$ cat config.mk
export PLATFORM = asap7
export DESIGN_NAME = note_lane
export DESIGN_NICKNAME = d
export VERILOG_FILES = /design/src/rtl/note_lane.sv
export SDC_FILE = /design/constraint.sdc
export NUM_CORES = 1
export LEC_CHECK = 0
export BUFFER_PORTS_ARGS = -buffer_cell BUFx2_ASAP7_75t_R
export CAP_MARGIN = 30
export CORE_AREA = 1.5 1.5 17.4 17.6
export CORNER = BC
export CTS_CLUSTER_DIAMETER = 5
export DETAILED_ROUTE_END_ITERATION = 7
export DIE_AREA = 0 0 18.9 19.1
export PLACE_DENSITY = 0.78
export SYNTH_ARGS = -nofsm -noshare
export SYNTH_HDL_FRONTEND = slang
export SYNTH_SLANG_ARGS = --single-unit
export TNS_END_PERCENT = 5
$ cat constraint.sdc
# times in ps, capacitances in fF
create_clock -name gameclk -period 630 [get_ports gameclk]
set_clock_uncertainty 5 [all_clocks]
set_input_delay 94.5 -clock gameclk [delete_from_list [all_inputs] [get_ports gameclk]]
set_output_delay 94.5 -clock gameclk [all_outputs]
set_load 0.5 [all_outputs]
$ cat src/rtl/note_lane.sv
// One guitar lane holding up to NUM_SLOTS falling notes with strum judging and miss detection.
// Optional hit/miss statistics counters are enabled by defining NOTE_LANE_STATS_EN.
module note_lane #(
  parameter int H_MIDDLE  = 320,
  parameter int WIDTH     = 40,
  parameter int NUM_SLOTS = 4,
  parameter int SPEED     = 1,
  parameter int SCREEN_H  = 480,
  parameter int HIT_Y     = 440,
  parameter int HIT_WIN   = 16
) (
  input  logic                     gameclk,
  input  logic                     in_reset_n,
  input  logic                     in_spawn,
  input  logic [8:0]               in_height,
  input  logic                     in_strum,
  output logic [9:0]               o_xlow,
  output logic [9:0]               o_xhigh,
  output logic [NUM_SLOTS-1:0]     o_active,
  output logic [10*NUM_SLOTS-1:0]  o_yhigh,
  output logic [10*NUM_SLOTS-1:0]  o_ylow,
  output logic                     o_hit,
  output logic                     o_ghost,
  output logic                     o_miss,
  output logic                     o_overflow,
  output logic [15:0]              o_hit_count,
  output logic [15:0]              o_miss_count
);

  localparam logic [10:0] HIT_LO    = 11'(HIT_Y - HIT_WIN);
  localparam logic [10:0] HIT_HI    = 11'(HIT_Y + HIT_WIN);
  localparam logic [10:0] MISS_BASE = 11'(SCREEN_H - 1);
  localparam logic [9:0]  STEP      = 10'(SPEED);

  logic [NUM_SLOTS-1:0] active;
  logic [9:0]           yhigh  [NUM_SLOTS];
  logic [8:0]           height [NUM_SLOTS];

  logic [NUM_SLOTS-1:0] hit_sel;
  logic [NUM_SLOTS-1:0] past;
  logic [NUM_SLOTS-1:0] miss_sel;
  logic [NUM_SLOTS-1:0] free_sel;
  logic                 found;
  logic                 free_found;
  logic [9:0]           best_y;
  logic [3:0]           miss_num;

  assign o_xlow   = 10'(H_MIDDLE - WIDTH);
  assign o_xhigh  = 10'(H_MIDDLE + WIDTH);
  assign o_active = active;

  // Everything below is decided from start-of-cycle state only.
  // NOTE: combinational logic uses blocking '=' with a default for every output first, so no latch is inferred.
  always_comb begin
    hit_sel    = '0;
    past       = '0;
    miss_sel   = '0;
    free_sel   = '0;
    found      = 1'b0;
    free_found = 1'b0;
    best_y     = '0;
    miss_num   = '0;
    for (int i = 0; i < NUM_SLOTS; i++) begin
      past[i] = active[i] && ({1'b0, yhigh[i]} > (MISS_BASE + {2'b00, height[i]}));
      // Strict '>' keeps the lowest index on equal heights.
      if (in_strum && active[i] &&
          ({1'b0, yhigh[i]} >= HIT_LO) && ({1'b0, yhigh[i]} <= HIT_HI) &&
          (!found || (yhigh[i] > best_y))) begin
        found      = 1'b1;
        best_y     = yhigh[i];
        hit_sel    = '0;
        hit_sel[i] = 1'b1;
      end
      if (!active[i] && !free_found) begin
        free_found  = 1'b1;
        free_sel[i] = 1'b1;
      end
    end
    miss_sel = past & ~hit_sel;
    for (int i = 0; i < NUM_SLOTS; i++) begin
      if (miss_sel[i]) miss_num = miss_num + 4'd1;
    end
  end

  always_comb begin
    o_yhigh = '0;
    o_ylow  = '0;
    for (int i = 0; i < NUM_SLOTS; i++) begin
      o_yhigh[10*i +: 10] = yhigh[i];
      o_ylow[10*i +: 10]  = (yhigh[i] >= {1'b0, height[i]}) ? (yhigh[i] - {1'b0, height[i]}) : 10'd0;
    end
  end

  // NOTE: the per-slot arrays are a handful of flops, not a RAM, so they take the async reset like all other state.
  always_ff @(posedge gameclk or negedge in_reset_n) begin
    if (!in_reset_n) begin
      active     <= '0;
      o_hit      <= 1'b0;
      o_ghost    <= 1'b0;
      o_miss     <= 1'b0;
      o_overflow <= 1'b0;
      for (int i = 0; i < NUM_SLOTS; i++) begin
        yhigh[i]  <= '0;
        height[i] <= 9'd1;
      end
    end else begin
      for (int i = 0; i < NUM_SLOTS; i++) begin
        if (hit_sel[i] || miss_sel[i]) begin
          active[i] <= 1'b0;
        end else if (free_sel[i] && in_spawn) begin
          active[i] <= 1'b1;
          yhigh[i]  <= '0;
          height[i] <= (in_height == 9'd0) ? 9'd1 : in_height;
        end else if (active[i]) begin
          yhigh[i] <= yhigh[i] + STEP;
        end
      end
      o_hit      <= |hit_sel;
      o_ghost    <= in_strum && !found;
      o_miss     <= |miss_sel;
      o_overflow <= in_spawn && !free_found;
    end
  end

`ifdef NOTE_LANE_STATS_EN
  logic [16:0] miss_sum;
  assign miss_sum = {1'b0, o_miss_count} + 17'(miss_num);

  always_ff @(posedge gameclk or negedge in_reset_n) begin
    if (!in_reset_n) begin
      o_hit_count  <= '0;
      o_miss_count <= '0;
    end else begin
      if (found && (o_hit_count != 16'hFFFF)) o_hit_count <= o_hit_count + 16'd1;
      o_miss_count <= miss_sum[16] ? 16'hFFFF : miss_sum[15:0];
    end
  end
`else
  logic unused_miss_num;
  assign unused_miss_num = ^miss_num;
  assign o_hit_count  = '0;
  assign o_miss_count = '0;
`endif

endmodule

==> reports/summary.txt, run 1 <==
Cells along the critical path - AO21x1 > AND2x2 > OR4x1 > AO32x2 > AND2x4 > AO221x2 > BUFx3 > AND2x4 > AOI22x1 > AND5x1 > AND4x1 > AOI21x1 > BUFx3 > AO21x1 > OA211x2 > MAJx2 > OA31x2 > AO221x1 > AO21x1 > BUFx3 > OAI21x1 > OA211x2
Initial Utilization - 51.9%
P per Cell Area - 15700 mW/mm2
CTS Buffer Depth - 2
P_leak - 92.2 nW
Sink Count - 84
Worst-margin pin slew - 170 ps
RSZ-0062 raised after global routing - no
CP endpoint kind - flip-flop
First-pass GRT wire length - 5030 um
Final wirelength - 3260 um
Area after DPL - 146 um2
Final Cycle Share - 97.1%
Syn. warnings - 1
CTS clk-pin slew, worst paths - 22 ps
Total negative slack - 0 ps
Cell variety after synth - 51
DIE WIDTH - 18.9 um
Vias/cell - 7.72
DR DRC count - 0
Post-route ant nets - 0
Max incr delay on CP - 70 ps
Crit path launch type - flip-flop
Final hold viol count - 0
Fillers - 1418
Min cycle time layout - 612 ps
Max FO, Critical Path - 10
Sum of buffers and inverters on the critical path - 3
# Post-CTS Setup Buffers - 0
Worst Path Arrival - 645 ps
Slowest-stage cell, CP - DFFASRHQNx1
Synthesized instance count - 1094
Pin count of the biggest net entering global routing - 45
Critical Path RT - 663 ps
Drt first pass iters - 4
Mapped cell area - 131 um2
GP Congestion - 0.598
Setup Viol. Count Final - 0
Final worst setup slack - 18.2 ps
Vias in the first global route - 9762
DR iter-0 viols - 226
Pre-CTS WS - -17.7 ps
Drt wl/cell - 2.29 um
H-tree depth - 3
Asr flop ratio synth - 100%
Part of the Yosys area used for sequential elements - 24.2%
Worst setup path class - reg -> reg
Syn_area_per_cell - 0.120 um2
Maximum vdd drop - 6.81 mV
Reg area - 31.8 um2
TritonCTS Buffers - 9
Synth area leaders - DFFASRHQNx1, AO21x1, BUFx2, XNOR2x2, MAJx2
Routed via count - 10953
Boundary Pins - 153
Achievable frequency - 1630 MHz
Nets - 1317
Worst hold path class - reg -> reg
# port buffers - 100
Cts hold-fix bufs - 0
Min Hold Slack - 49.8 ps
Final Max Tran Viols - 0
Multi-input gate area - 84.8 um2
CTS tree - built
Die ar. - 361 um2
Layout Utilization - 58.6%
Delay-heaviest family, CP - compound AO/OA/AOI/OAI gates
Total track usage - 10.6%
Maxcap violations - 0
Area fraction of the dominant cell type after synthesis - 24.2%
Clk Latency, worst-skew pair - 53 ps
Fraction of layout cells with a size suffix above 1 - 38.2%
DP HPWL - 2530 um
Grt ovf - 0
Area Growth Syn to Fin - 12.8%
Antenna cells - 0
Status - complete, no violations
Seq cells post-synth - 84
Core area - 253 um2
Commonest cells after routing, fill and taps aside - INVx1, AO21x1, BUFx2
Main flop type after synthesis - DFFASRHQNx1
Max transition margin - 46.8%
PostCTS Resize Cnt - 0
Std-Cell Rows - 59
Commonest non-fill, non-tap cell in the layout - INVx1
Root buffer cell - BUFx4
Cell accounting for the most synthesized area - DFFASRHQNx1
Final instance area - 148 um2
Die extent in y - 19.1 um
[worst reg2reg max path: stages (launching register included)]
cell and delay, ps:
DFFASRHQNx1 70, AO21x1 30, AND2x2 19, OR4x1 27
AO32x2 33, AND2x4 17, AO221x2 32, BUFx3 23
AND2x4 18, AOI22x1 11, AND5x1 33, AND4x1 28
AOI21x1 20, BUFx3 27, AO21x1 20, OA211x2 26
MAJx2 21, OA31x2 17, AO221x1 38, AO21x1 32
BUFx3 22, OAI21x1 11, OA211x2 20
[metal layers]
layer	global-route usage (%)	wire length, um	vias up
M1	-	-	4003
M2	24.4	1100	5915
M3	21.8	1580	869
M4	2.59	427	162
M5	2.79	132	2
M6	0	0	2
M7	0.283	10	-
[state kept, by name, indices dropped and copies added, names as in the netlist]
signal	count
height	36
o_active	4
o_ghost	1
o_hit	1
o_miss	1
o_overflow	1
o_yhigh	40
[synth_stat cells (9+ instances only)]
master and n:
AND2x2 58, MAJx2 58, AOI21x1 12, XOR2x2 19, AO21x1 105, DFFASRHQNx1 84, BUFx2 110, XNOR2x2 49
NAND2x1 50, OR2x2 25, AO32x1 15, OAI21x1 20, BUFx3 9, INVx1 106, AO221x1 19, OR4x1 14
AND4x1 16, NOR2x1 58, AND3x1 67, OR3x1 51, OA211x2 26, OA21x2 34
[final cells by class]
cell class | count | area share (%)
flip-flops and latches | 84 | 21.5
inverters | 114 | 3.47
multi-input cells | 770 | 57.2
clock buffers | 9 | 0.620
tie cells | 136 | 4.02
repair buffers | 181 | 9.90
clock inverters | 7 | 0.945
well taps | 118 | 2.32
[where the power goes]
group	internal (W)	switching (W)	total, W	leakage [nW]
clock network	0.0000448	0.0000892	0.000134	1.31
logic	0.000960	0.000782	0.00174	81.4
registers	0.000300	0.000150	0.000450	9.45
total	0.00130	0.00102	0.00233	92.2
[logic make-up (layout without fill, tap and decap cells)]
group	after synthesis	after routing	share of synthesized area, %
simple gates	362	362	25.4
flops	84	84	24.2
compound gates	274	274	23.8
buf+inv	238	311	11.2
xor+xnor	68	68	8.30
fa+ha+maj	66	66	7.04
other cells	2	136	0.0666
[final timing paths]
kind | startpoint | end | slack (ps) | cells past startpoint
worst min-delay path | height[18]$_DFFE_PN1P_ | height[18]$_DFFE_PN1P_ | 50 | 2
worst max register to register | o_yhigh[5]$_DFFE_PN0P_ | o_yhigh[15]$_DFFE_PN0P_ | 18 | 22
worst min register to register | height[18]$_DFFE_PN1P_ | height[18]$_DFFE_PN1P_ | 50 | 2
max in group asynchronous | in_reset_n | height[27]$_DFFE_PN1P_ | 456 | 2
min in group asynchronous | in_reset_n | height[15]$_DFFE_PN0P_ | 59 | 1
worst max-delay path | o_yhigh[5]$_DFFE_PN0P_ | o_yhigh[15]$_DFFE_PN0P_ | 18 | 22
[metrics by stage]
stage / total power (W) / instances
floorplan: 0.00189 / 1228
global placement: 0.00218 / 1403
detailed placement: 0.00219 / 1403
CTS: 0.00233 / 1419
global route: 0.00241 / 1419
finish: 0.00233 / 1419
No activity file was read; power rests on OpenSTA's default activity.
==> run 2: changes to the inputs <==
--- a/constraint.sdc
+++ b/constraint.sdc
@@ -3,4 +3,4 @@
 set_clock_uncertainty 5 [all_clocks]
 set_input_delay 94.5 -clock gameclk [delete_from_list [all_inputs] [get_ports gameclk]]
 set_output_delay 94.5 -clock gameclk [all_outputs]
-set_load 0.5 [all_outputs]
+set_load 5 [all_outputs]
==> reports/summary.txt, run 2 (synthesized netlist as in run 1, its figures left out) <==
Min cycle time layout - 610 ps
CP endpoint kind - flip-flop
Cts hold-fix bufs - 0
P_leak - 92.2 nW
Setup Viol. Count Final - 0
Post-route ant nets - 0
Drt wl/cell - 2.29 um
Initial Utilization - 51.9%
CTS clk-pin slew, worst paths - 24 ps
First-pass GRT wire length - 5010 um
Core area - 253 um2
RSZ-0062 raised after global routing - no
Reg2reg setup slack - 20 ps
Sink Count - 84
Pre-CTS WS - -22.1 ps
Worst-margin pin slew - 170 ps
Achievable frequency - 1640 MHz
Top Metal Used - M5
PostCTS Resize Cnt - 0
Crit path launch type - flip-flop
DR iter-0 viols - 269
Status - complete, no violations
Worst hold path startpoint - height[0]$_DFFE_PN1P_
Final wirelength - 3250 um
Critical Path RT - 661 ps
Max FO, Critical Path - 9
Placed cell count - 1404
Commonest non-fill, non-tap cell in the layout - INVx1
CTS Buffer Depth - 2
Maxcap violations - 0
M3 WL - 1620 um
Fraction of layout cells with a size suffix above 1 - 38.2%
Die ar. - 361 um2
TritonCTS Buffers - 9
Setup crit start - o_yhigh[5]$_DFFE_PN0P_
Hold worst-path end - height[0]$_DFFE_PN1P_
DIE WIDTH - 18.9 um
GP Congestion - 0.602
Crit Reg-Reg Endpoint - o_yhigh[15]$_DFFE_PN0P_
Final worst setup slack - 19.9 ps
# port buffers - 100
Worst Path Arrival - 642 ps
DP HPWL - 2520 um
Max transition margin - 46.8%
DR DRC count - 0
CTS tree - built
H-tree depth - 3
Antenna cells - 0
Worst Reg2Reg Path Length in Cells - 21
Pin count of the biggest net entering global routing - 45
Die extent in y - 19.1 um
DR WL M4 - 408 um
Vias in the first global route - 9762
Min Hold Slack - 50.0 ps
Drt first pass iters - 4
M2 wire length - 1110 um
Worst setup path class - reg -> reg
# Post-CTS Setup Buffers - 0
Critical R2R Launch - o_yhigh[5]$_DFFE_PN0P_
Nets - 1318
Non-filler cells, final - 1420
Vias/cell - 7.70
P per Cell Area - 17000 mW/mm2
Total track usage - 10.6%
Maximum vdd drop - 7.72 mV
Root buffer cell - BUFx4
Commonest cells after routing, fill and taps aside - INVx1, AO21x1, BUFx2
Boundary Pins - 153
Fillers - 1502
Area Growth Syn to Fin - 12.4%
Worst hold path class - reg -> reg
Routed via count - 10928
Hold path depth - 2
Final hold viol count - 0
Clk Latency, worst-skew pair - 53 ps
Grt ovf - 0
Final Max Tran Viols - 0
Std-Cell Rows - 59
Max reg flops - 40
Final Cycle Share - 96.8%
## run 2: changes by cell type in the layout (fill, tap and decap cells not counted), sizes merged
cell / previous run / this run
BUF: 190 / 191
CKINVDC: 3 / 1
INV: 118 / 120
## run 2: power by group
part	internal [W]	switching, W	total [W]
clock	0.0000434	0.0000858	0.000129
combinational	0.000966	0.000977	0.00194
sequential	0.000300	0.000144	0.000444
## run 2: layout make-up
class                           instances  area, um2  area share, %
Sequential cell                        84       31.8           21.6
Tie cell                              136       5.95           4.03
Inverter                              114       5.15           3.48
Clock buffer                            9      0.919          0.622
Clock inverter                          7      0.904          0.612
Timing Repair Buffer                  182       14.8           9.99
Multi-Input combinational cell        770       84.8           57.4
Tap cell                              118       3.44           2.33
## run 2: layer usage
metal | vias up | global-route usage, %
M7 | - | 0
M6 | 0 | 0
M5 | 0 | 2.53
M4 | 115 | 2.90
M3 | 822 | 22.1
M2 | 5986 | 23.8
M1 | 4005 | -
## run 2: through the flow
stage	utilization [%]	instance area (um2)	power [W]	TNS, ps
floorplan	-	137	0.00209	0
global placement	57.7	146	0.00237	-222
detailed placement	57.7	146	0.00239	-393
CTS	58.4	148	0.00252	0
global route	58.4	148	0.00260	0
finish	58.4	148	0.00252	0
## run 2: worst max path at each step
stage                                         end  slack, ps  depth (start not counted)
final                     o_yhigh[15]$_DFFE_PN0P_         20                         21
after global routing      o_yhigh[15]$_DFFE_PN0P_         12                         22
after CTS                 o_yhigh[15]$_DFFE_PN0P_         27                         21
after detailed placement  o_yhigh[37]$_DFFE_PN0P_        -22                         24
after global placement    o_yhigh[37]$_DFFE_PN0P_        -16                         24
after floorplan           o_yhigh[25]$_DFFE_PN0P_         15                         22
## run 2: critical path, stage by stage (launching register included)
cell and delay, ps:
DFFASRHQNx1 68, AO21x1 28, AND2x2 19, OR4x1 28
AO32x2 33, AND2x4 17, AO221x2 32, OA211x2 30
OR3x1 23, OA211x2 29, AND3x4 21, AO211x2 24
BUFx3 21, AO21x1 16, OA211x2 29, OR4x1 28
OA31x2 18, AO221x1 39, AO21x1 29, BUFx3 21
OAI21x1 10, OA211x2 20
==> run 3: changes to the inputs <==
--- a/config.mk
+++ b/config.mk
@@ -12,8 +12,9 @@
 export CTS_CLUSTER_DIAMETER = 5
 export DETAILED_ROUTE_END_ITERATION = 7
 export DIE_AREA = 0 0 18.9 19.1
-export PLACE_DENSITY = 0.78
+export GPL_TIMING_DRIVEN = 0
+export PLACE_DENSITY = 0.88
 export SYNTH_ARGS = -nofsm -noshare
 export SYNTH_HDL_FRONTEND = slang
 export SYNTH_SLANG_ARGS = --single-unit
-export TNS_END_PERCENT = 5
+export TNS_END_PERCENT = 100
==> reports/summary.txt, run 3 (synthesized netlist as in run 1, its figures left out) <==
Status - complete, no violations
Final instance area - 151 um2
Final Max Tran Viols - 0
Critical Path RT - 661 ps
Final Cycle Share - 99.6%
Clk Latency, worst-skew pair - 51 ps
Sink Count - 84
Worst hold path class - in -> async
Sw Pwr - 0.00120 W
Min cycle time layout - 627 ps
M4 Use GR - 3.40%
Vias/cell - 7.67
Fraction of layout cells with a size suffix above 1 - 40.7%
DR iter-0 viols - 342
Pre-CTS WS - -46.9 ps
Pin count of the biggest net entering global routing - 41
Clock power share - 5.7%
Crit Reg-Reg Endpoint - o_yhigh[15]$_DFFE_PN0P_
Final hold viol count - 0
Grt M2 use - 24.3%
Critical R2R Launch - o_yhigh[9]$_DFFE_PN0P_
Worst setup path class - in -> reg
Die extent in y - 19.1 um
Crit path launch type - primary input
GR Util M3 - 22.8%
Total negative slack - 0 ps
Internal - 0.00132 W
P per Cell Area - 16700 mW/mm2
H-tree depth - 3
Initial Utilization - 51.9%
CTS Buffer Depth - 2
Std-Cell Rows - 59
Sw frac - 47.8%
Layer with the highest usage - M2
CTS clk-pin slew, worst paths - 20 ps
Area Growth Syn to Fin - 15.1%
Layout Utilization - 59.8%
Area after DPL - 149 um2
First-pass GRT wire length - 5120 um
Achievable frequency - 1590 MHz
Core area - 253 um2
# port buffers - 100
Grt ovf - 0
Total track usage - 10.9%
Non-filler cells, final - 1469
P_leak - 95.4 nW
Drt first pass iters - 4
Commonest cells after routing, fill and taps aside - BUFx2, INVx1, AO21x1
Setup Viol. Count Final - 0
DIE WIDTH - 18.9 um
Max transition margin - 76.9%
Commonest non-fill, non-tap cell in the layout - BUFx2
Combinational share of power - 78.6%
Reg2reg setup slack - 7 ps
Antenna cells - 0
DP HPWL - 2570 um
Worst-margin pin slew - 73.9 ps
DR DRC count - 0
CP endpoint kind - flip-flop
Final worst setup slack - 2.65 ps
Drt wl/cell - 2.28 um
TritonCTS Buffers - 9
Max FO, Critical Path - 10
Worst Path Arrival - 658 ps
CTS tree - built
Worst Reg2Reg Path Length in Cells - 24
Die ar. - 361 um2
GP Congestion - 0.605
Max reg flops - 40
Final wirelength - 3350 um
Boundary Pins - 153
Placed cell count - 1448
Flop pwr share - 15.7%
Post-route ant nets - 0
Routed via count - 11273
Maxcap violations - 0
Maximum vdd drop - 6.38 mV
Nets - 1368
Root buffer cell - BUFx4
Vias in the first global route - 9837
run 3: cell types whose count changed in the layout (fill, tap and decap cells not counted), moves of 2 or more:
cell     before  now
BUFx2       100  210
BUFx16f       0    2
INVx5         5    1
BUFx8         0    2
BUFx12        0    2
BUFx3        77   14
run 3: worst max path at each step:
stage | from | to | slack (ps) | cells past startpoint
global placement | in_strum | o_yhigh[15]$_DFFE_PN0P_ | -41 | 23
global route | o_yhigh[9]$_DFFE_PN0P_ | o_yhigh[15]$_DFFE_PN0P_ | -1 | 24
CTS | in_strum | o_yhigh[15]$_DFFE_PN0P_ | 3 | 23
detailed placement | in_strum | o_yhigh[15]$_DFFE_PN0P_ | -47 | 23
finish | in_strum | o_yhigh[15]$_DFFE_PN0P_ | 3 | 24
floorplan | in_strum | o_yhigh[25]$_DFFE_PN0P_ | 15 | 22
run 3: layout make-up:
class | count | area, um2
Timing Repair Buffer | 108 | 8.46
Inverter | 114 | 5.15
Multi-Input combinational cell | 770 | 84.9
Tap cell | 118 | 3.44
Fill cell | 1390 | 102
Clock inverter | 2 | 0.175
Tie cell | 136 | 5.95
Sequential cell | 84 | 31.8
Buffer | 124 | 9.56
Clock buffer | 13 | 1.74
run 3: per-layer routing:
metal | vias up | wire [um]
M7 | - | 0
M6 | 0 | 3
M5 | 2 | 95
M4 | 127 | 501
M3 | 1000 | 1690
M2 | 6040 | 1060
M1 | 4104 | -
run 3: through the flow:
step                      hold slack [ps]  total power [W]
after floorplan                      45.7          0.00209
after global placement               48.4          0.00234
after detailed placement             48.6          0.00236
after CTS                            39.6          0.00251
after global routing                 37.1          0.00260
final                                39.4          0.00252
run 3: power by group through the flow:
stage | clock network (W) | registers, W | logic (W)
CTS | 0.000145 | 0.000394 | 0.00197
finish | 0.000145 | 0.000395 | 0.00198
floorplan | 0 | 0.000386 | 0.00170
global route | 0.000152 | 0.000400 | 0.00205
global placement | 0 | 0.000398 | 0.00195
detailed placement | 0 | 0.000400 | 0.00196
run 3: critical path, cell delays in order:
cell and delay, ps:
BUFx2 20, INVx1 8, OR5x1 41, OR4x1 32
AO32x2 34, AND2x4 18, AO221x2 32, BUFx6f 20
AND5x1 20, AOI211x1 13, AND5x1 35, AND3x4 23
AO211x2 25, NAND2x1 15, BUFx6f 21, OA211x2 27
OR4x1 30, OA31x2 17, AO221x1 23, BUFx6f 17
AO21x1 24, BUFx4f 22, OAI21x1 11, OA211x2 20
run 3: repair_timing:
action | in CTS | in global routing
gates resized for setup | 0 | 4
endpoints found under the setup margin | 0 | 16
setup buffers | 0 | 6
hold buffers | 0 | 0
